The PDK used here is IHP SG13G2 with a modified .lib file: the timing, capacitance and power values were changed, while the .lef, .gds and wire RC files are unchanged. All results below are for the modified .lib, and differ from what the original PDK gives.

### src/rtl/serial_adder.sv
// Bit-serial adder/subtractor: one full-adder cell plus a carry flip-flop,
// processing one operand bit per clock, LSB first, under start/busy/done.
module serial_adder #(
    parameter  int WIDTH = 8,
    localparam int CNT_W = $clog2(WIDTH + 1)
) (
    input  logic             clk,
    input  logic             rst,
    input  logic             start,
    input  logic             sub,
    input  logic [WIDTH-1:0] a,
    input  logic [WIDTH-1:0] b,
    input  logic             cin,
    output logic             busy,
    output logic             done,
    output logic [WIDTH-1:0] s,
    output logic             cout,
    output logic             ovf
);

    typedef enum logic {
        IDLE = 1'b0,
        RUN  = 1'b1
    } state_t;

    state_t           state, state_nxt;
    logic [WIDTH-1:0] a_sr, b_sr, res_sr;
    logic             carry;
    logic [CNT_W-1:0] cnt;

    logic             sum_bit, carry_nxt, last_bit;
    logic             load, finish;

    // Full-adder cell on the current LSBs, and detection of the final bit.
    always_comb begin
        sum_bit   = a_sr[0] ^ b_sr[0] ^ carry;
        carry_nxt = (a_sr[0] & b_sr[0]) | (a_sr[0] & carry) | (b_sr[0] & carry);
        last_bit  = (cnt == CNT_W'(WIDTH - 1));
    end

    // Next-state logic: accept a request in IDLE, finish on the last bit.
    always_comb begin
        // NOTE: every output of this block is defaulted first so no path leaves
        // a value unassigned, which would otherwise infer a latch.
        state_nxt = state;
        load      = 1'b0;
        finish    = 1'b0;
        busy      = (state == RUN);
        case (state)
            IDLE: begin
                if (start) begin
                    load      = 1'b1;
                    state_nxt = RUN;
                end
            end
            RUN: begin
                if (last_bit) begin
                    finish    = 1'b1;
                    state_nxt = IDLE;
                end
            end
            default: state_nxt = IDLE;
        endcase
    end

    // State register; reset abandons any operation in progress.
    always_ff @(posedge clk) begin
        // NOTE: sequential state uses non-blocking assignments so every register
        // samples the pre-edge values, independent of statement order.
        if (rst) state <= IDLE;
        else     state <= state_nxt;
    end

    // Operand shift registers, carry FF, counter and the result registers.
    always_ff @(posedge clk) begin
        // NOTE: the shift registers are cleared by reset too, so no X can leak
        // into the carry chain or the visible result after power-up.
        if (rst) begin
            a_sr   <= '0;
            b_sr   <= '0;
            res_sr <= '0;
            carry  <= 1'b0;
            cnt    <= '0;
            s      <= '0;
            cout   <= 1'b0;
            ovf    <= 1'b0;
            done   <= 1'b0;
        end else begin
            done <= finish;
            if (load) begin
                // Subtraction is a + ~b + 1: invert B and force the carry-in.
                a_sr  <= a;
                b_sr  <= sub ? ~b : b;
                carry <= sub ? 1'b1 : cin;
                cnt   <= '0;
            end else if (state == RUN) begin
                a_sr   <= a_sr >> 1;
                b_sr   <= b_sr >> 1;
                carry  <= carry_nxt;
                res_sr <= {sum_bit, res_sr[WIDTH-1:1]};
                cnt    <= cnt + CNT_W'(1);
                if (finish) begin
                    // Only the completed word is published; partial sums stay internal.
                    s    <= {sum_bit, res_sr[WIDTH-1:1]};
                    cout <= carry_nxt;
                    ovf  <= carry ^ carry_nxt;
                end
            end
        end
    end

endmodule

### config.mk
export PLATFORM = ihp-sg13g2
export DESIGN_NAME = serial_adder
export DESIGN_NICKNAME = d
export VERILOG_FILES = /design/src/rtl/serial_adder.sv
export SDC_FILE = /design/constraint.sdc
export NUM_CORES = 1
export LEC_CHECK = 0
export BUFFER_PORTS_ARGS = -buffer_cell sg13g2_buf_1
export CORE_MARGIN = 24
export CORE_UTILIZATION = 54
export CTS_CLUSTER_SIZE = 6
export DETAILED_ROUTE_END_ITERATION = 10
export GPL_ROUTABILITY_DRIVEN = 0
export LIB_FILES = /design/modified/sg13g2_stdcell_typ_1p20V_25C.lib
export PLACE_DENSITY = 0.79
export SLEW_MARGIN = 10
export SYNTH_ARGS = -nofsm -noshare
export SYNTH_HDL_FRONTEND = slang
export SYNTH_SLANG_ARGS = --single-unit
### constraint.sdc
create_clock -name clk -period 4.31 [get_ports clk]
set_clock_uncertainty 0.1 [all_clocks]
set_input_delay 0.2155 -clock clk [delete_from_list [all_inputs] [get_ports clk]]
set_output_delay 0.2155 -clock clk [all_outputs]
set_load 0.05 [all_outputs]
### ihp-sg13g2_excerpts/config.mk
# Excerpt of ihp-sg13g2/config.mk
# The design's config.mk overrides what is set with ?=.
export DONT_USE_CELLS += \
sg13g2_lgcp_1 \
sg13g2_sighold \
sg13g2_slgcp_1 \
sg13g2_dfrbp_2
export CORE_MARGIN ?= 17.5
export PLACE_DENSITY ?= 0.65
export MIN_ROUTING_LAYER    ?= Metal2
export MAX_ROUTING_LAYER    ?= Metal5
### ihp-sg13g2_excerpts/tech.lef
# Excerpt of ihp-sg13g2/lef/sg13g2_tech.lef
LAYER Metal1
  TYPE ROUTING ;
  DIRECTION HORIZONTAL ;
  PITCH 0.42 ;
  WIDTH 0.16 ;
END Metal1
LAYER Metal2
  TYPE ROUTING ;
  DIRECTION VERTICAL ;
  PITCH 0.48 ;
  WIDTH 0.20 ;
END Metal2
LAYER Metal3
  TYPE ROUTING ;
  DIRECTION HORIZONTAL ;
  PITCH 0.42 ;
  WIDTH 0.20 ;
END Metal3
LAYER Metal4
  TYPE ROUTING ;
  DIRECTION VERTICAL ;
  PITCH 0.48 ;
  WIDTH 0.20 ;
END Metal4
LAYER Metal5
  TYPE ROUTING ;
  DIRECTION HORIZONTAL ;
  PITCH 0.42 ;
  WIDTH 0.20 ;
END Metal5
# Excerpt of ihp-sg13g2/lef/sg13g2_stdcell.lef
SITE CoreSite
  CLASS CORE ;
  SIZE 0.48 BY 3.78 ;
END CoreSite
### ihp-sg13g2_excerpts/setRC.tcl
# Excerpt of ihp-sg13g2/setRC.tcl
# Resistance in kohm and capacitance in pF, per um of wire. Final timing uses extracted values instead.
set_layer_rc -layer Metal2 -resistance 2.53519E-03 -capacitance 1.69121E-04
set_layer_rc -layer Metal3 -resistance 1.54329E-03 -capacitance 1.82832E-04
set_layer_rc -layer Metal4 -resistance 6.31424E-04 -capacitance 1.66454E-04
set_layer_rc -layer Metal5 -resistance 6.84051E-04 -capacitance 8.57431E-05
set_wire_rc -signal -resistance 2.07259E-03 -capacitance 1.73072E-04
set_wire_rc -clock -resistance 2.48603E-03 -capacitance 1.44812E-04
### ihp-sg13g2_excerpts/modified/cells.lib
/* modified .lib (not the original values) */
/* An excerpt, not the whole library; the values are the modified ones that the flow read. Cells:
   for some kinds of gate, the type with the most instances after synthesis (run 1). Some cells of
   the worst setup path after synthesis (run 1) are included. Delay tables are given for some arcs
   of that path, cut to the rows and columns near its slews and loads. The other tables are samples,
   cut to their first index points. Everything else is left out. */
/* /design/modified/sg13g2_stdcell_typ_1p20V_25C.lib (modified) */
library (sg13g2_stdcell_typ_1p20V_25C) {
  delay_model : table_lookup;
  capacitive_load_unit (1,pf);
  leakage_power_unit : "1pW";
  time_unit : "1ns";
  voltage_unit : "1V";
  nom_voltage : 1.2;
  power_lut_template (POWER_7x7ds1) {
    variable_1 : input_transition_time;
    variable_2 : total_output_net_capacitance;
  }
  lu_table_template (TIMING_DELAY_7x7ds1) {
    variable_1 : input_net_transition;
    variable_2 : total_output_net_capacitance;
  }
  power_lut_template (passive_POWER_7x1ds1) {
    variable_1 : input_transition_time;
  }
  cell (sg13g2_a21oi_1) {
    area : 9.072;
    cell_leakage_power : 132.793;
    pin (Y) {
      direction : "output";
      function : "!((A1*A2)+B1)";
      timing () {
        related_pin : "A1";
        timing_sense : negative_unate;
        timing_type : combinational;
        cell_rise (TIMING_DELAY_7x7ds1) {
          index_1 ("0.0966, 0.174");
          index_2 ("0.001, 0.0234");
          values ( \
            "0.083545, 0.242836", \
            "0.0997471, 0.27422" \
          );
        }
      }
      internal_power () {
        related_pin : "B1";
        rise_power (POWER_7x7ds1) {
          index_1 ("0.0186, 0.0966");
          index_2 ("0.001, 0.0234, 0.039");
          values ( \
            "0.00200635, 0.00240666, 0.00236973", \
            "0.00195317, 0.00218401, 0.00222698" \
          );
        }
      }
    }
    pin (A1) {
      direction : "input";
      capacitance : 0.00301392;
    }
    pin (A2) {
      direction : "input";
      capacitance : 0.00304949;
    }
    pin (B1) {
      direction : "input";
      capacitance : 0.00287829;
    }
  }
  cell (sg13g2_and3_2) {
    area : 12.7008;
    cell_leakage_power : 455.177;
    pin (X) {
      direction : "output";
      function : "(A*B*C)";
      timing () {
        related_pin : "A";
        timing_sense : positive_unate;
        timing_type : combinational;
        cell_rise (TIMING_DELAY_7x7ds1) {
          index_1 ("0.0186, 0.0966");
          index_2 ("0.001, 0.0468");
          values ( \
            "0.221877, 0.397265", \
            "0.290438, 0.467147" \
          );
        }
      }
    }
    pin (A) {
      direction : "input";
      capacitance : 0.00252892;
    }
    pin (B) {
      direction : "input";
      capacitance : 0.00249872;
    }
    pin (C) {
      direction : "input";
      capacitance : 0.00250256;
    }
  }
  cell (sg13g2_buf_1) {
    area : 7.2576;
    cell_leakage_power : 159.96;
    pin (X) {
      direction : "output";
      function : "A";
      timing () {
        related_pin : "A";
        timing_sense : positive_unate;
        timing_type : combinational;
        cell_rise (TIMING_DELAY_7x7ds1) {
          index_1 ("0.0966, 0.174");
          index_2 ("0.0234, 0.039");
          values ( \
            "0.243242, 0.314386", \
            "0.27837, 0.349379" \
          );
        }
      }
    }
    pin (A) {
      direction : "input";
      capacitance : 0.00203705;
    }
  }
  cell (sg13g2_buf_2) {
    area : 9.072;
    pin (X) {
      direction : "output";
      function : "A";
      timing () {
        related_pin : "A";
        timing_sense : positive_unate;
        timing_type : combinational;
        cell_rise (TIMING_DELAY_7x7ds1) {
          index_1 ("0.174, 0.3294, 0.6408");
          index_2 ("0.001, 0.0468");
          values ( \
            "0.191905, 0.310399", \
            "0.249051, 0.374439", \
            "0.327527, 0.469031" \
          );
        }
      }
    }
    pin (A) {
      direction : "input";
      capacitance : 0.00235733;
    }
  }
  cell (sg13g2_dfrbpq_1) {
    area : 48.9888;
    cell_leakage_power : 781.089;
    pin (Q) {
      direction : "output";
      function : "IQ";
      timing () {
        related_pin : "CLK";
        timing_sense : non_unate;
        timing_type : rising_edge;
        cell_rise (TIMING_DELAY_7x7ds1) {
          index_1 ("0.0186, 0.0966");
          index_2 ("0.039, 0.0648");
          values ( \
            "0.370821, 0.471439", \
            "0.424388, 0.524504" \
          );
        }
      }
    }
    pin (CLK) {
      direction : "input";
      capacitance : 0.00207726;
      internal_power () {
        rise_power (passive_POWER_7x1ds1) {
          index_1 ("0.0186, 0.0966");
          values ( \
            "0.010384, 0.0100209" \
          );
        }
      }
    }
    pin (D) {
      direction : "input";
      capacitance : 0.00106471;
    }
    pin (RESET_B) {
      direction : "input";
      capacitance : 0.00381499;
    }
    ff (IQ,IQN) {
      clear : "RESET_B'";
      clocked_on : "CLK";
      next_state : "D";
    }
  }
  cell (sg13g2_inv_1) {
    area : 5.4432;
    cell_leakage_power : 74.9738;
    pin (Y) {
      direction : "output";
      function : "!(A)";
      timing () {
        related_pin : "A";
        timing_sense : negative_unate;
        timing_type : combinational;
        cell_rise (TIMING_DELAY_7x7ds1) {
          index_1 ("0.0186, 0.0966");
          index_2 ("0.001, 0.0234, 0.039");
          values ( \
            "0.0351656, 0.145174, 0.219114", \
            "0.0681151, 0.217818, 0.294705" \
          );
        }
      }
    }
    pin (A) {
      direction : "input";
      capacitance : 0.00200722;
    }
  }
  cell (sg13g2_mux2_1) {
    area : 18.144;
    cell_leakage_power : 285.753;
    pin (X) {
      direction : "output";
      function : "(!S*A0)+(S*A1)";
      timing () {
        related_pin : "A0";
        timing_sense : positive_unate;
        timing_type : combinational;
        cell_rise (TIMING_DELAY_7x7ds1) {
          index_1 ("0.0186, 0.0966, 0.174");
          index_2 ("0.001, 0.0234, 0.039");
          values ( \
            "0.157858, 0.298964, 0.387659", \
            "0.228818, 0.370589, 0.459476", \
            "0.277105, 0.420661, 0.509834" \
          );
        }
      }
    }
    pin (A0) {
      direction : "input";
      capacitance : 0.0025303;
    }
    pin (A1) {
      direction : "input";
      capacitance : 0.002625;
    }
    pin (S) {
      direction : "input";
      capacitance : 0.00459578;
    }
  }
  cell (sg13g2_nand2_1) {
    area : 7.2576;
    cell_leakage_power : 168.991;
    pin (Y) {
      direction : "output";
      function : "!(A*B)";
      timing () {
        related_pin : "A";
        timing_sense : negative_unate;
        timing_type : combinational;
        cell_fall (TIMING_DELAY_7x7ds1) {
          index_1 ("0.174, 0.3294");
          index_2 ("0.001, 0.0234, 0.039");
          values ( \
            "0.119049, 0.364168, 0.489044", \
            "0.150835, 0.465451, 0.611947" \
          );
        }
      }
      internal_power () {
        related_pin : "B";
        rise_power (POWER_7x7ds1) {
          index_1 ("0.0186, 0.0966, 0.174");
          index_2 ("0.001, 0.0234, 0.039");
          values ( \
            "0.00141943, 0.00152679, 0.00150883", \
            "0.00130842, 0.00142773, 0.00143152", \
            "0.00139308, 0.00138286, 0.00140986" \
          );
        }
      }
    }
    pin (A) {
      direction : "input";
      capacitance : 0.00251076;
    }
    pin (B) {
      direction : "input";
      capacitance : 0.00259096;
    }
  }
  cell (sg13g2_nor2_1) {
    area : 7.2576;
    cell_leakage_power : 106.142;
    pin (Y) {
      direction : "output";
      function : "!(A+B)";
      timing () {
        related_pin : "A";
        timing_sense : negative_unate;
        timing_type : combinational;
        cell_rise (TIMING_DELAY_7x7ds1) {
          index_1 ("0.0186, 0.0966");
          index_2 ("0.001, 0.0234");
          values ( \
            "0.0536933, 0.221334", \
            "0.0839816, 0.261171" \
          );
        }
      }
    }
    pin (A) {
      direction : "input";
      capacitance : 0.0026758;
    }
    pin (B) {
      direction : "input";
      capacitance : 0.00256877;
    }
  }
  cell (sg13g2_o21ai_1) {
    area : 9.072;
    cell_leakage_power : 217.821;
    pin (Y) {
      direction : "output";
      function : "!((A1+A2)*B1)";
      timing () {
        related_pin : "A1";
        timing_sense : negative_unate;
        timing_type : combinational;
        cell_rise (TIMING_DELAY_7x7ds1) {
          index_1 ("0.0186, 0.0966, 0.174");
          index_2 ("0.001, 0.0234");
          values ( \
            "0.0862255, 0.288479", \
            "0.122999, 0.330281", \
            "0.14691, 0.366057" \
          );
        }
      }
    }
    pin (A1) {
      direction : "input";
      capacitance : 0.0023938;
    }
    pin (A2) {
      direction : "input";
      capacitance : 0.00237183;
    }
    pin (B1) {
      direction : "input";
      capacitance : 0.00227884;
    }
  }
  cell (sg13g2_tiehi) {
    area : 7.2576;
    cell_leakage_power : 80.7119;
    pin (L_HI) {
      direction : "output";
      function : "1";
    }
  }
  cell (sg13g2_xnor2_1) {
    area : 14.5152;
    cell_leakage_power : 301.889;
    pin (Y) {
      direction : "output";
      function : "!(A^B)";
      timing () {
        related_pin : "A";
        timing_sense : non_unate;
        timing_type : combinational;
        cell_rise (TIMING_DELAY_7x7ds1) {
          index_1 ("0.0186, 0.0966");
          index_2 ("0.001, 0.0234, 0.039");
          values ( \
            "0.0870338, 0.298264, 0.442155", \
            "0.1311, 0.349733, 0.494206" \
          );
        }
      }
    }
    pin (A) {
      direction : "input";
      capacitance : 0.00387904;
    }
    pin (B) {
      direction : "input";
      capacitance : 0.00351093;
    }
  }
}
The following results are with the modified .lib, not the original.
=== After elaboration in Yosys (flattened, before gate mapping) ===
Index checks and enable logic that the tools add are counted.

* Equality and inequality tests: 1
* Bitwise gates (word level): 11
* Multiplexer cells: 14
* Reductions and logical operators: 4
* $add $sub $neg: 1

{| class="wikitable"
|+ Operators by type and width
! operator !! number
|-
| two-way mux 8 bit || 5
|-
| two-way mux 1 bit || 8
|-
| inverter 8 bit || 1
|-
| adder 4 x 1 -> 4 bit, second input constant || 1
|-
| == test 4 x 3 -> 1 bit, second input constant || 1
|-
| bitwise AND 1 bit || 3
|-
| AND reduction 3 bit || 1
|-
| bitwise XOR 1 bit || 3
|-
| inverter 1 bit || 2
|-
| OR 1 bit || 2
|-
| case mux 1 bit (2 select lines) || 1
|-
| AND reduction 2 bit || 1
|-
| nonzero test 2 bit || 1
|-
| OR reduction 2 bit || 1
|}

* Output and inout port bits: 12
* Word-level logic and storage cells: 41
* Bits of input ports: 21
* Flip-flop bits (word level): 41

=== Longest topological paths before layout ===
Gate-level depths: netlist (run 1).

* Depth after elaboration: 5
* Gate-level depth with buffers: 6
* Gate-level depth less buffers: 4

=== Least setup slack after synthesis (run 1) ===
Ideal clock, no wire load.

* Path kind: flip-flop to flip-flop
* Start point: register state (netlist: busy)
* End point: register a_sr[0]
* Path slack: 2.782 ns
* Clock period less this slack: 1.528 ns
* Arrival time: 1.243 ns
* Setup time: 0.184 ns
* Cell stages (with the launch flop): 5
* Cell sequence: dfrbpq_1 > buf_2 > buf_1 > nand2_1 > a21oi_1

* Word-level cells in the longest chain between the ends: 2

{| class="wikitable"
|+ RTL lines
! item !! RTL line !! RTL
|-
| start, declared || 26 || <nowiki>state_t state, state_nxt;</nowiki>
|-
| start signal, assigned || 71 || <nowiki>else state <= state_nxt;</nowiki>
|-
| two-way mux 1 bit || 49 || <nowiki>case (state)</nowiki>
|-
| two-way mux 8 bit or nonzero test 2 bit (tied branches) || - ||
|-
| end signal, assigned || 97 || <nowiki>a_sr <= a_sr >> 1;</nowiki>
|-
| end, declared || 27 || <nowiki>logic [WIDTH-1:0] a_sr, b_sr, res_sr;</nowiki>
|}

Parallel ways exist; a longest one is shown, timed or not.
A chain may end at the register's enable or synchronous reset.

=== Worst setup path in the final report (run 1) ===
* Start point: register state (netlist: busy)
* End point: register carry

* Word-level cells in the longest chain between the ends: 2

{| class="wikitable"
|+ RTL lines
! item !! RTL line !! RTL
|-
| two-way mux 1 bit || 49 ||
|-
| two-way mux 1 bit or nonzero test 2 bit (tied branches) || - ||
|-
| end signal, assigned || 94 || <nowiki>carry <= sub ? 1'b1 : cin;</nowiki>
|-
| end signal, assigned || 99 || <nowiki>carry <= carry_nxt;</nowiki>
|-
| end, declared || 28 || <nowiki>logic carry;</nowiki>
|}

Parallel ways exist; a longest one is shown, timed or not.

=== Use of the excerpt's cells after synthesis (run 1) ===
{| class="wikitable"
|+ Instances and area
! cell !! number !! total area (um^2)
|-
| nand2_1 || 52 || 377.4
|-
| dfrbpq_1 || 40 || 1959.6
|-
| a21oi_1 || 37 || 335.7
|-
| nor2_1 || 15 || 108.9
|-
| xnor2_1 || 11 || 159.7
|-
| o21ai_1 || 11 || 99.8
|-
| inv_1 || 11 || 59.9
|-
| mux2_1 || 8 || 145.2
|-
| buf_1 || 7 || 50.8
|-
| buf_2 || 5 || 45.4
|-
| and3_2 || 1 || 12.7
|-
| tiehi || 1 || 7.3
|-
| other types (9) || 19 || 199.6
|-
| total || 218 || 3561.7
|}

=== Slew, load and delay along the worst setup path after synthesis (run 1) ===
Ideal clock, no wire load.

* Path kind: flip-flop to flip-flop
* Clock arrival at the launching flip-flop: 0.0000 ns

{| class="wikitable"
|+ Arc by arc
! cell !! arc !! transitions !! slew at the input (ns) !! output load (pF) !! arc delay (ns) !! arrival at the output (ns)
|-
| dfrbpq_1 || CLK to Q || rise to rise || 0.0000 || 0.0565 || 0.4262 || 0.4262
|-
| buf_2 || A to X || rise to rise || 0.3298 || 0.0269 || 0.3201 || 0.7463
|-
| buf_1 || A to X || rise to rise || 0.1206 || 0.0260 || 0.2662 || 1.0125
|-
| nand2_1 || A to Y || rise to fall || 0.1872 || 0.0030 || 0.1446 || 1.1572
|-
| a21oi_1 || A1 to Y || fall to rise || 0.1070 || 0.0011 || 0.0861 || 1.2433
|}

* Arrival time: 1.2433 ns
* Data required time: 4.0256 ns
* Path slack: 2.7823 ns

The following results are with the modified .lib, not the original.
==> summary.txt, run 1 <==
Die Y - 129 µm
pins over their fanout limit - 0
antenna violations before repair - 0
synth cell count leaders - nand2_1, dfrbpq_1, a21oi_1, nor2_1
root buffer cell - buf_4
area leader, netlist - dfrbpq_1
Ports - 33
post-DR vias/cell - 5.21
half-perimeter wire length after placement - 4620 µm
CTS Hold Bufs - 0
Routed Metal2 length - 2910 µm
XOR/XNOR share of the synthesized area - 5.30%
mux cell area share after synthesis - 4.08%
worst reg2reg path depth - 7
most common cell in the netlist - nand2_1
Initial Util - 58.1%
# clock sinks - 40
DR DRC count - 0
number of max-cap violations - 0
Synth Register Bits - 40
compound-cell area share of the yosys netlist - 12.6%
Metal4 wire length - 172 µm
unrepaired setup endpoints after global routing - no
arrival time of data at the critical path endpoint - 2.08 ns
vias post-DR - 1573
max_slew headroom - 85.6%
Top FF cell, synth - dfrbpq_1
Total GRT Usage - 5.25%
Max Root-Sink Buffers - 2
Hold Startpoint - rst
CTS tree - done
clk slew on worst S/H paths - 0.07 ns
post-synthesis simple-gate area fraction - 17.4%
num tapcells - 0
Setup TNS - 0 ns
critical path capture point type - register
area grow syn2layout - 18.3%
Initial DRC Count - 92
Worst setup SP type - register
WL final - 5700 µm
synth warn - 1
Max VDD drop - 2.16 mV
H-tree depth - 3
Slew Viols, Final - 0
Critical R2R Launch - busy$_SDFF_PP0_
Critical Path Slowest Stage Cell - dfrbpq_1
RR Endpoint - carry$_SDFFE_PP0P_
final hold vios - 0
synth top area cells - dfrbpq_1, nand2_1, a21oi_1
cells after synthesis - 218
Mapped Area - 3560 µm²
drt wl/cell - 18.9 µm
PD cells - 159 nW/µm²
final cycle utilization of the critical path - 45.6%
share of post-route cells with drive strength above 1 - 3.64%
Worst path most repeated cell - buf_1
Setup violations, final - 0
Synth top area share - 55.0%
Netlist cell types - 21
Worst Max-Slew Pin Slew - 0.361 ns
Hold Path End - busy$_SDFF_PP0_
Static Leak - 186 nW
status - finished, final reports clean
sequential area share after synthesis - 55.0%
Port Buffers - 32
worst hold path depth - 3
TritonCTS buffer count - 9
Post-CTS Setup Inserts - 0
Std-Cell Rows - 20
delay-heaviest family, CP - buffers and inverters
syn avg cell area - 16.3 µm²
Die ar. - 16700 µm²
Detail Route Metal3 WL - 2630 µm
# diodes - 0
core area - 6130 µm²
highest routed layer - Metal4
Resized cells post-CTS - 0
main combinational cell family by area after synthesis - simple AND/OR/NAND/NOR gates
GR Overflow Total - 0
WP data required - 4.42 ns
first-pass GRT wire length - 9500 µm
R2R setup slack - 2.35 ns
WHS - 0.0921 ns
post-route minimum period - 1.96 ns
number of global-route vias before repair - 1674
Critical Path Max Stage Delay - 0.30 ns
Fmax - 0.509 GHz
critical setup path kind - register to register
worst skew pair latency - 0.39 ns
hold crit path type - primary input to register
ANT nets after route - 0
largest net degree at the start of global routing - 9
crit-path cells - buf_1 -> inv_1 -> buf_1 -> buf_1 -> nor3_1 -> a21oi_1 -> nor2_1
die width - 129 µm
CP bufs+invs - 4
# nets final - 325
fin util - 68.7%
CP Max Fanout - 8
drt pass-1 iters - 4
-- how the worst max path moves through the flow --
stage	from	end	slack [ns]	cells past startpoint
6_report	busy$_SDFF_PP0_	carry$_SDFFE_PP0P_	2.35	7
4_1_cts	busy$_SDFF_PP0_	carry$_SDFFE_PP0P_	2.32	7
3_3_place_gp	start	b_sr[3]$_SDFFE_PP0P_	2.29	8
2_1_floorplan	busy$_SDFF_PP0_	a_sr[0]$_SDFFE_PP0P_	2.78	4
5_1_grt	busy$_SDFF_PP0_	carry$_SDFFE_PP0P_	2.11	7
3_5_place_dp	start	b_sr[1]$_SDFFE_PP0P_	2.22	8
-- worst register-to-register path, stage by stage, from the launching register on --
cell and delay (ns):
dfrbpq_1 0.30, buf_1 0.27, inv_1 0.18, buf_1 0.27, buf_1 0.30, nor3_1 0.20
a21oi_1 0.07, nor2_1 0.08
-- area by class of cell --
| type | instances | area, µm² |
|---|---|---|
| tie cells | 40 | 290 |
| fillers | 330 | 1920 |
| flip-flops and latches | 40 | 1960 |
| inverters | 12 | 67.1 |
| repair buffers | 50 | 363 |
| multi-input cells | 151 | 1400 |
| clock buffers | 9 | 131 |
-- through the flow --
stage          setup slack [ns]  power [W]  std cells  area (µm²)
2_1_floorplan              2.78   0.000528        257        3840
3_3_place_gp               2.29   0.000540        293        4080
3_5_place_dp               2.22   0.000542        293        4080
4_1_cts                    2.32   0.000672        302        4210
5_1_grt                    2.11   0.000695        302        4210
6_report                   2.35   0.000668        302        4210
-- metal layers --
layer | up-vias | global-route usage (%)
Metal1 | 871 | -
Metal2 | 670 | 13.3
Metal3 | 32 | 8.31
Metal4 | 0 | 0
Metal5 | - | 0
-- cell families after synthesis --
family          count (synthesis)
xor+xnor                       13
buf+inv                        26
flops                          40
simple gates                   81
mux                             8
other cells                     1
compound gates                 49
-- placed cells by master, fill, tap and decap left out, types with 3 or more instances in the layout --
master and n:
nand2_1 52, buf_1 50, dfrbpq_1 40, tiehi 40, a21oi_1 37, nor2_1 15
inv_1 11, o21ai_1 11, xnor2_1 11, buf_4 9, mux2_1 8, nor3_1 6
nor2b_1 3
-- report_power, final --
group / switching [W] / total, W / internal, W
Sequential: 0.00000519 / 0.000488 / 0.000483
Clock: 0.0000692 / 0.000134 / 0.0000651
Combinational: 0.0000287 / 0.0000454 / 0.0000167
Total: 0.000103 / 0.000668 / 0.000565
-- registers in the layout, summed over array words and instances (netlist names) --
| register | flops |
|---|---|
| cout | 1 |
| a_sr | 8 |
| res_sr | 7 |
| ovf | 1 |
| s | 8 |
| carry | 1 |
| b_sr | 8 |
| done | 1 |
| cnt | 4 |
| busy | 1 |
Note: power is estimated with default switching activity, not from simulation.
==> run 2, diff against run 1 <==
- clock period: 4.31 -> 2.04 ns (I/O delays scaled with it)
The following results are with the modified .lib, not the original.
==> run 2 against run 1 <==
Compared with the run above: power grew 110%; register-to-register slack lost 2.0 ns; fmax grew 15%; utilization grew 1.1 points; wire length grew 1.2%; global-route usage shrank 0.056 points; cell area grew 1.6%; critical path depth shrank 3.
==> summary.txt, run 2 (synthesis results as in run 1) <==
Worst Max-Slew Pin Slew - 0.370 ns (+0.00919 ns)
Setup violations, final - 0 (unchanged)
Critical R2R Launch - cnt[0]$_SDFFE_PP0P_
root buffer cell - buf_4
Initial DRC Count - 87 (-5.4%)
hold crit path type - primary input to register
worst reg2reg path depth - 4 (-3)
PD cells - 330 nW/µm² (+110%)
die width - 129 µm (unchanged)
commonest non-fill, non-tap cells in the layout - nand2_1, buf_1, dfrbpq_1, tiehi, a21oi_1
H-tree depth - 3 (unchanged)
drt wl/cell - 18.8 µm (-0.42%)
largest net degree at the start of global routing - 9 (unchanged)
first-pass GRT wire length - 9270 µm (-2.4%)
Routed Metal2 length - 3060 µm (+5.4%)
pins over their fanout limit - 0 (unchanged)
Worst setup SP type - register
Std-Cell Rows - 20 (unchanged)
# diodes - 0 (unchanged)
num tapcells - 0 (unchanged)
WP data required - 2.12 ns (-2.30 ns)
Hold Startpoint - cin
GR Overflow Total - 0 (unchanged)
TritonCTS buffer count - 9 (unchanged)
final hold vios - 0 (unchanged)
WL final - 5770 µm (+1.2%)
Sequential Power Share - 73.0% (about the same)
post-route insts no fill - 307 (+1.7%)
Fill cells - 336 (+1.8%)
half-perimeter wire length after placement - 4600 µm (-0.39%)
Metal4 wire length - 93 µm (-46%)
critical setup path kind - register to register
switching pwr - 0.000216 W (+110%)
Slew Viols, Final - 0 (unchanged)
commonest non-fill, non-tap cell in the layout - nand2_1
number of global-route vias before repair - 1602 (-4.3%)
Port Buffers - 32 (unchanged)
Die Y - 129 µm (unchanged)
vias post-DR - 1530 (-2.7%)
CP Max Fanout - 8 (unchanged)
CTS tree - done
Die ar. - 16700 µm² (unchanged)
Max Root-Sink Buffers - 2 (unchanged)
Post-Place Setup Slack - 0.369 ns (-1.85 ns)
DR DRC count - 0 (unchanged)
drt pass-1 iters - 4 (unchanged)
worst skew pair latency - 0.39 ns (about the same)
critical path capture point type - register
post-DR vias/cell - 4.98 (-4.3%)
arrival time of data at the critical path endpoint - 1.80 ns (-0.28 ns)
area grow syn2layout - 20.2%
Total GRT Usage - 5.19% (-0.056 points)
number of max-cap violations - 0 (unchanged)
Ports - 33 (unchanged)
Initial Util - 58.1% (unchanged)
post-route minimum period - 1.71 ns (-0.250 ns)
# nets final - 330 (+1.5%)
RR Endpoint - s[3]$_SDFFE_PP0P_
Detail Route Metal3 WL - 2620 µm (-0.34%)
largest registers - a_sr (8), b_sr (8), s (8)
final cycle utilization of the critical path - 84.1% (+38 points)
Static Leak - 180 nW (-3.2%)
post-placement cell count - 295 (+0.68%)
antenna violations before repair - 0 (unchanged)
core area - 6130 µm² (unchanged)
Int Power - 0.00120 W (+110%)
Switching Share - 15.3% (-0.15 points)
share of post-route cells with drive strength above 1 - 4.23% (+0.59 points)
Max VDD drop - 2.53 mV (+17%)
worst hold path depth - 5 (+2)
max_slew headroom - 85.2% (-0.37 points)
R2R setup slack - 0.33 ns (-2.02 ns)
Clock power frac - 19.9% (-0.2 points)
Comb power frac - 7.1% (+0.3 points)
# clock sinks - 40 (unchanged)
Final WS setup - 0.325 ns (-2.02 ns)
unrepaired setup endpoints after global routing - no
Setup TNS - 0 ns (unchanged)
Hold Path End - carry$_SDFFE_PP0P_
Fmax - 0.583 GHz (+15%)
ANT nets after route - 0 (unchanged)
status - finished, final reports clean
clk slew on worst S/H paths - 0.06 ns (about the same)
-- run 2: how the worst max path moves through the flow --
stage / startpoint / to / slack [ns] / cells past startpoint
after global routing: cnt[0]$_SDFFE_PP0P_ / s[3]$_SDFFE_PP0P_ / 0.17 / 4
after floorplan: busy$_SDFF_PP0_ / a_sr[0]$_SDFFE_PP0P_ / 0.51 / 4
after global placement: start / b_sr[3]$_SDFFE_PP0P_ / 0.44 / 7
after CTS: cnt[0]$_SDFFE_PP0P_ / s[3]$_SDFFE_PP0P_ / 0.32 / 4
after detailed placement: cnt[0]$_SDFFE_PP0P_ / s[3]$_SDFFE_PP0P_ / 0.37 / 4
final: cnt[0]$_SDFFE_PP0P_ / s[3]$_SDFFE_PP0P_ / 0.33 / 4
-- run 2: power by group through the flow --
stage | clock [W] | sequential, W | combinational [W]
floorplan | 0 | 0.00105 | 0.0000670
global placement | 0 | 0.00105 | 0.0000932
detailed placement | 0 | 0.00105 | 0.0000959
CTS | 0.000291 | 0.00103 | 0.0000994
global route | 0.000319 | 0.00103 | 0.000116
finish | 0.000281 | 0.00103 | 0.000101
-- run 2: metal layers --
layer   vias up  part of all wire, %  GRT usage (%)
Metal4        0                  1.6              0
Metal2      639                   53           12.9
Metal1      874                    -              -
Metal3       17                   45           8.38
Metal5        -                    0              0
-- run 2: area by class of cell --
class                           instances  area (µm²)  share of cell area (%)
Timing Repair Buffer                   55         430                    10.0
Clock buffer                            9         131                    3.05
Inverter                               12        67.1                    1.57
Multi-Input combinational cell        151        1400                    32.8
Tie cell                               40         290                    6.78
Sequential cell                        40        1960                    45.8
-- run 2: critical path, cell delays in order, from the launching register on --
cell and delay (ns):
dfrbpq_1 0.32, and3_2 0.35, nand3b_1 0.29, buf_1 0.30
o21ai_1 0.16
-- run 2: per-stage QoR --
step / hold WS, ns / power (W) / util (%) / cell area, µm²
2_1_floorplan: 0.194 / 0.00112 / - / 3840
3_3_place_gp: 0.298 / 0.00114 / 66.9 / 4100
3_5_place_dp: 0.304 / 0.00114 / 66.9 / 4100
4_1_cts: 0.0704 / 0.00142 / 69.8 / 4280
5_1_grt: 0.0776 / 0.00147 / 69.8 / 4280
6_report: 0.0829 / 0.00141 / 69.8 / 4280
-- run 2: what timing repair did --
item	4_1_cts	5_1_grt
hold endpoints to repair	3	0
hold buffers	3	0
setup buffers	0	0
resized for setup	0	0
==> run 3, diff against run 2 <==
- clock period: 2.04 -> 1.7 ns (I/O delays scaled with it)
The following results are with the modified .lib, not the original.
==> run 3 against run 2 <==
Compared with the run above: utilization rose by 2.5 points; register-to-register slack lost 0.21 ns; flip-flop and latch count unchanged; wire length about the same; via count grew 0.39%; sequential power is 20% higher; critical path type unchanged; largest power group unchanged.
==> summary.txt, run 3 (synthesis results as in run 1) <==
max_slew headroom - 84.6% (-0.66 points)
worst reg2reg path depth - 5 (+1)
Die ar. - 16700 µm² (unchanged)
first-pass GRT wire length - 9030 µm (-2.6%)
CP bufs+invs - 1 (unchanged)
commonest non-fill, non-tap cells in the layout - nand2_1, buf_1, tiehi
largest registers - a_sr (8), b_sr (8), s (8)
core area - 6130 µm² (unchanged)
ANT nets after route - 0 (unchanged)
Critical Path Stages - 5 (+1)
Worst Max-Slew Pin Slew - 0.386 ns (+0.0165 ns)
WP data required - 1.83 ns (-0.29 ns)
Setup violations, final - 0 (unchanged)
final hold vios - 0 (unchanged)
critical path capture point type - register
Routed Metal2 length - 3110 µm (+1.4%)
Metal4 wire length - 93 µm (unchanged)
worst skew pair latency - 0.39 ns (about the same)
delay-heaviest family, CP - simple AND/OR/NAND/NOR gates
# diodes - 0 (unchanged)
post-route minimum period - 1.58 ns (-0.132 ns)
Fmax - 0.632 GHz (+8.3%)
drt wl/cell - 18.3 µm (-2.8%)
Initial Util - 58.1% (unchanged)
Ports - 33 (unchanged)
antenna violations before repair - 0 (unchanged)
DR DRC count - 0 (unchanged)
die width - 129 µm (unchanged)
number of max-cap violations - 0 (unchanged)
commonest non-fill, non-tap cell in the layout - nand2_1
Setup TNS - 0 ns (unchanged)
FF/Latch Area - 1960 µm² (about the same)
clk slew on worst S/H paths - 0.06 ns (about the same)
TritonCTS buffer count - 9 (unchanged)
Static Leak - 183 nW (+1.7%)
Total GRT Usage - 5.03% (-0.16 points)
vias post-DR - 1536 (+0.39%)
Post-Place Setup Slack - -0.00171 ns (-0.370 ns)
root buffer cell - buf_4
Std-Cell Rows - 20 (unchanged)
final cycle utilization of the critical path - 93.1% (+9.1 points)
Port Buffers - 32 (unchanged)
H-tree depth - 3 (unchanged)
share of post-route cells with drive strength above 1 - 7.28% (+3.0 points)
# nets final - 339 (+2.7%)
WL final - 5780 µm (about the same)
worst hold path depth - 5 (unchanged)
crit-path cells - and3_2 -> nand3b_1 -> buf_1 -> nor3_1 -> a21o_1
unrepaired setup endpoints after global routing - no
Fill cells - 283 (-16%)
Slew Viols, Final - 0 (unchanged)
Max VDD drop - 2.56 mV (+1.2%)
fin util - 72.3% (+2.5 points)
Initial DRC Count - 103 (+18%)
half-perimeter wire length after placement - 4570 µm (-0.61%)
# clock sinks - 40 (unchanged)
Final WS setup - 0.117 ns (-0.208 ns)
drt pass-1 iters - 4 (unchanged)
area grow syn2layout - 24.5%
pins over their fanout limit - 0 (unchanged)
Multi-input gate area - 1400 µm² (unchanged)
Max Root-Sink Buffers - 2 (unchanged)
status - finished, final reports clean
GR Overflow Total - 0 (unchanged)
number of global-route vias before repair - 1569 (-2.1%)
critical setup path kind - register to register
arrival time of data at the critical path endpoint - 1.71 ns (-0.09 ns)
Detail Route Metal3 WL - 2540 µm (-3.1%)
hold crit path type - primary input to register
Critical Path Max Stage Delay - 0.33 ns (-0.02 ns)
num tapcells - 0 (unchanged)
PD cells - 384 nW/µm² (+16%)
CTS tree - done
post-DR vias/cell - 4.86 (-2.5%)
Die Y - 129 µm (unchanged)
CP Max Fanout - 3 (-5)
Worst setup SP type - register
Critical Path Slowest Stage Cell - and3_2
largest net degree at the start of global routing - 9 (unchanged)
==> run 3: cell types whose count changed in the layout (fill, tap and decap cells not counted), sizes merged <==
cell	before	now
buf	61	70
==> run 3: metal layers <==
| layer | GRT usage (%) | vias to the layer above | part of all wire (%) |
|---|---|---|---|
| Metal1 | - | 893 | - |
| Metal2 | 12.7 | 623 | 54 |
| Metal3 | 8.01 | 17 | 44 |
| Metal4 | 0 | 3 | 1.6 |
| Metal5 | 0 | - | 0.69 |
==> run 3: where the power goes <==
group / switching [W] / total, W / internal, W
clock: 0.000165 / 0.000330 / 0.000165
sequential: 0.0000118 / 0.00124 / 0.00122
combinational: 0.0000772 / 0.000136 / 0.0000583
==> run 3: final timing paths <==
check                       from                   end  slack (ns)
max          cnt[2]$_SDFFE_PP0P_     cout$_SDFFE_PP0P_        0.12
min reg2reg    s[1]$_SDFFE_PP0P_     s[1]$_SDFFE_PP0P_        0.32
min                         b[1]  b_sr[1]$_SDFFE_PP0P_        0.06
max reg2reg  cnt[2]$_SDFFE_PP0P_     cout$_SDFFE_PP0P_        0.12
==> run 3: what timing repair did <==
action                                  in CTS  in global routing
hold endpoints to repair                     4                  0
endpoints found under the setup margin       3                 24
gates resized for setup                      1                  7
hold buffers                                 3                  0
pin swaps                                    0                  1
setup buffers                                0                  2
==> run 3: cell type report <==
type / count / area share (%)
clock buffers: 9 / 2.95
repair buffers: 64 / 13.1
flip-flops and latches: 40 / 44.2
multi-input cells: 151 / 31.6
inverters: 12 / 1.51
tie cells: 40 / 6.55
==> run 3: per-stage QoR <==
stage | std cells | instance area [µm²] | hold slack [ns] | total power [W]
2_1_floorplan | 257 | 3840 | 0.177 | 0.00134
3_3_place_gp | 301 | 4210 | 0.296 | 0.00138
3_5_place_dp | 302 | 4220 | 0.302 | 0.00139
4_1_cts | 314 | 4400 | 0.0509 | 0.00171
5_1_grt | 316 | 4430 | 0.0581 | 0.00177
6_report | 316 | 4430 | 0.0580 | 0.00170
==> run 3: worst min-delay path: stages <==
cell     delay [ns]
buf_1          0.09
xnor2_1        0.11
a21oi_1        0.07
nand2_1        0.07
a21oi_1        0.07
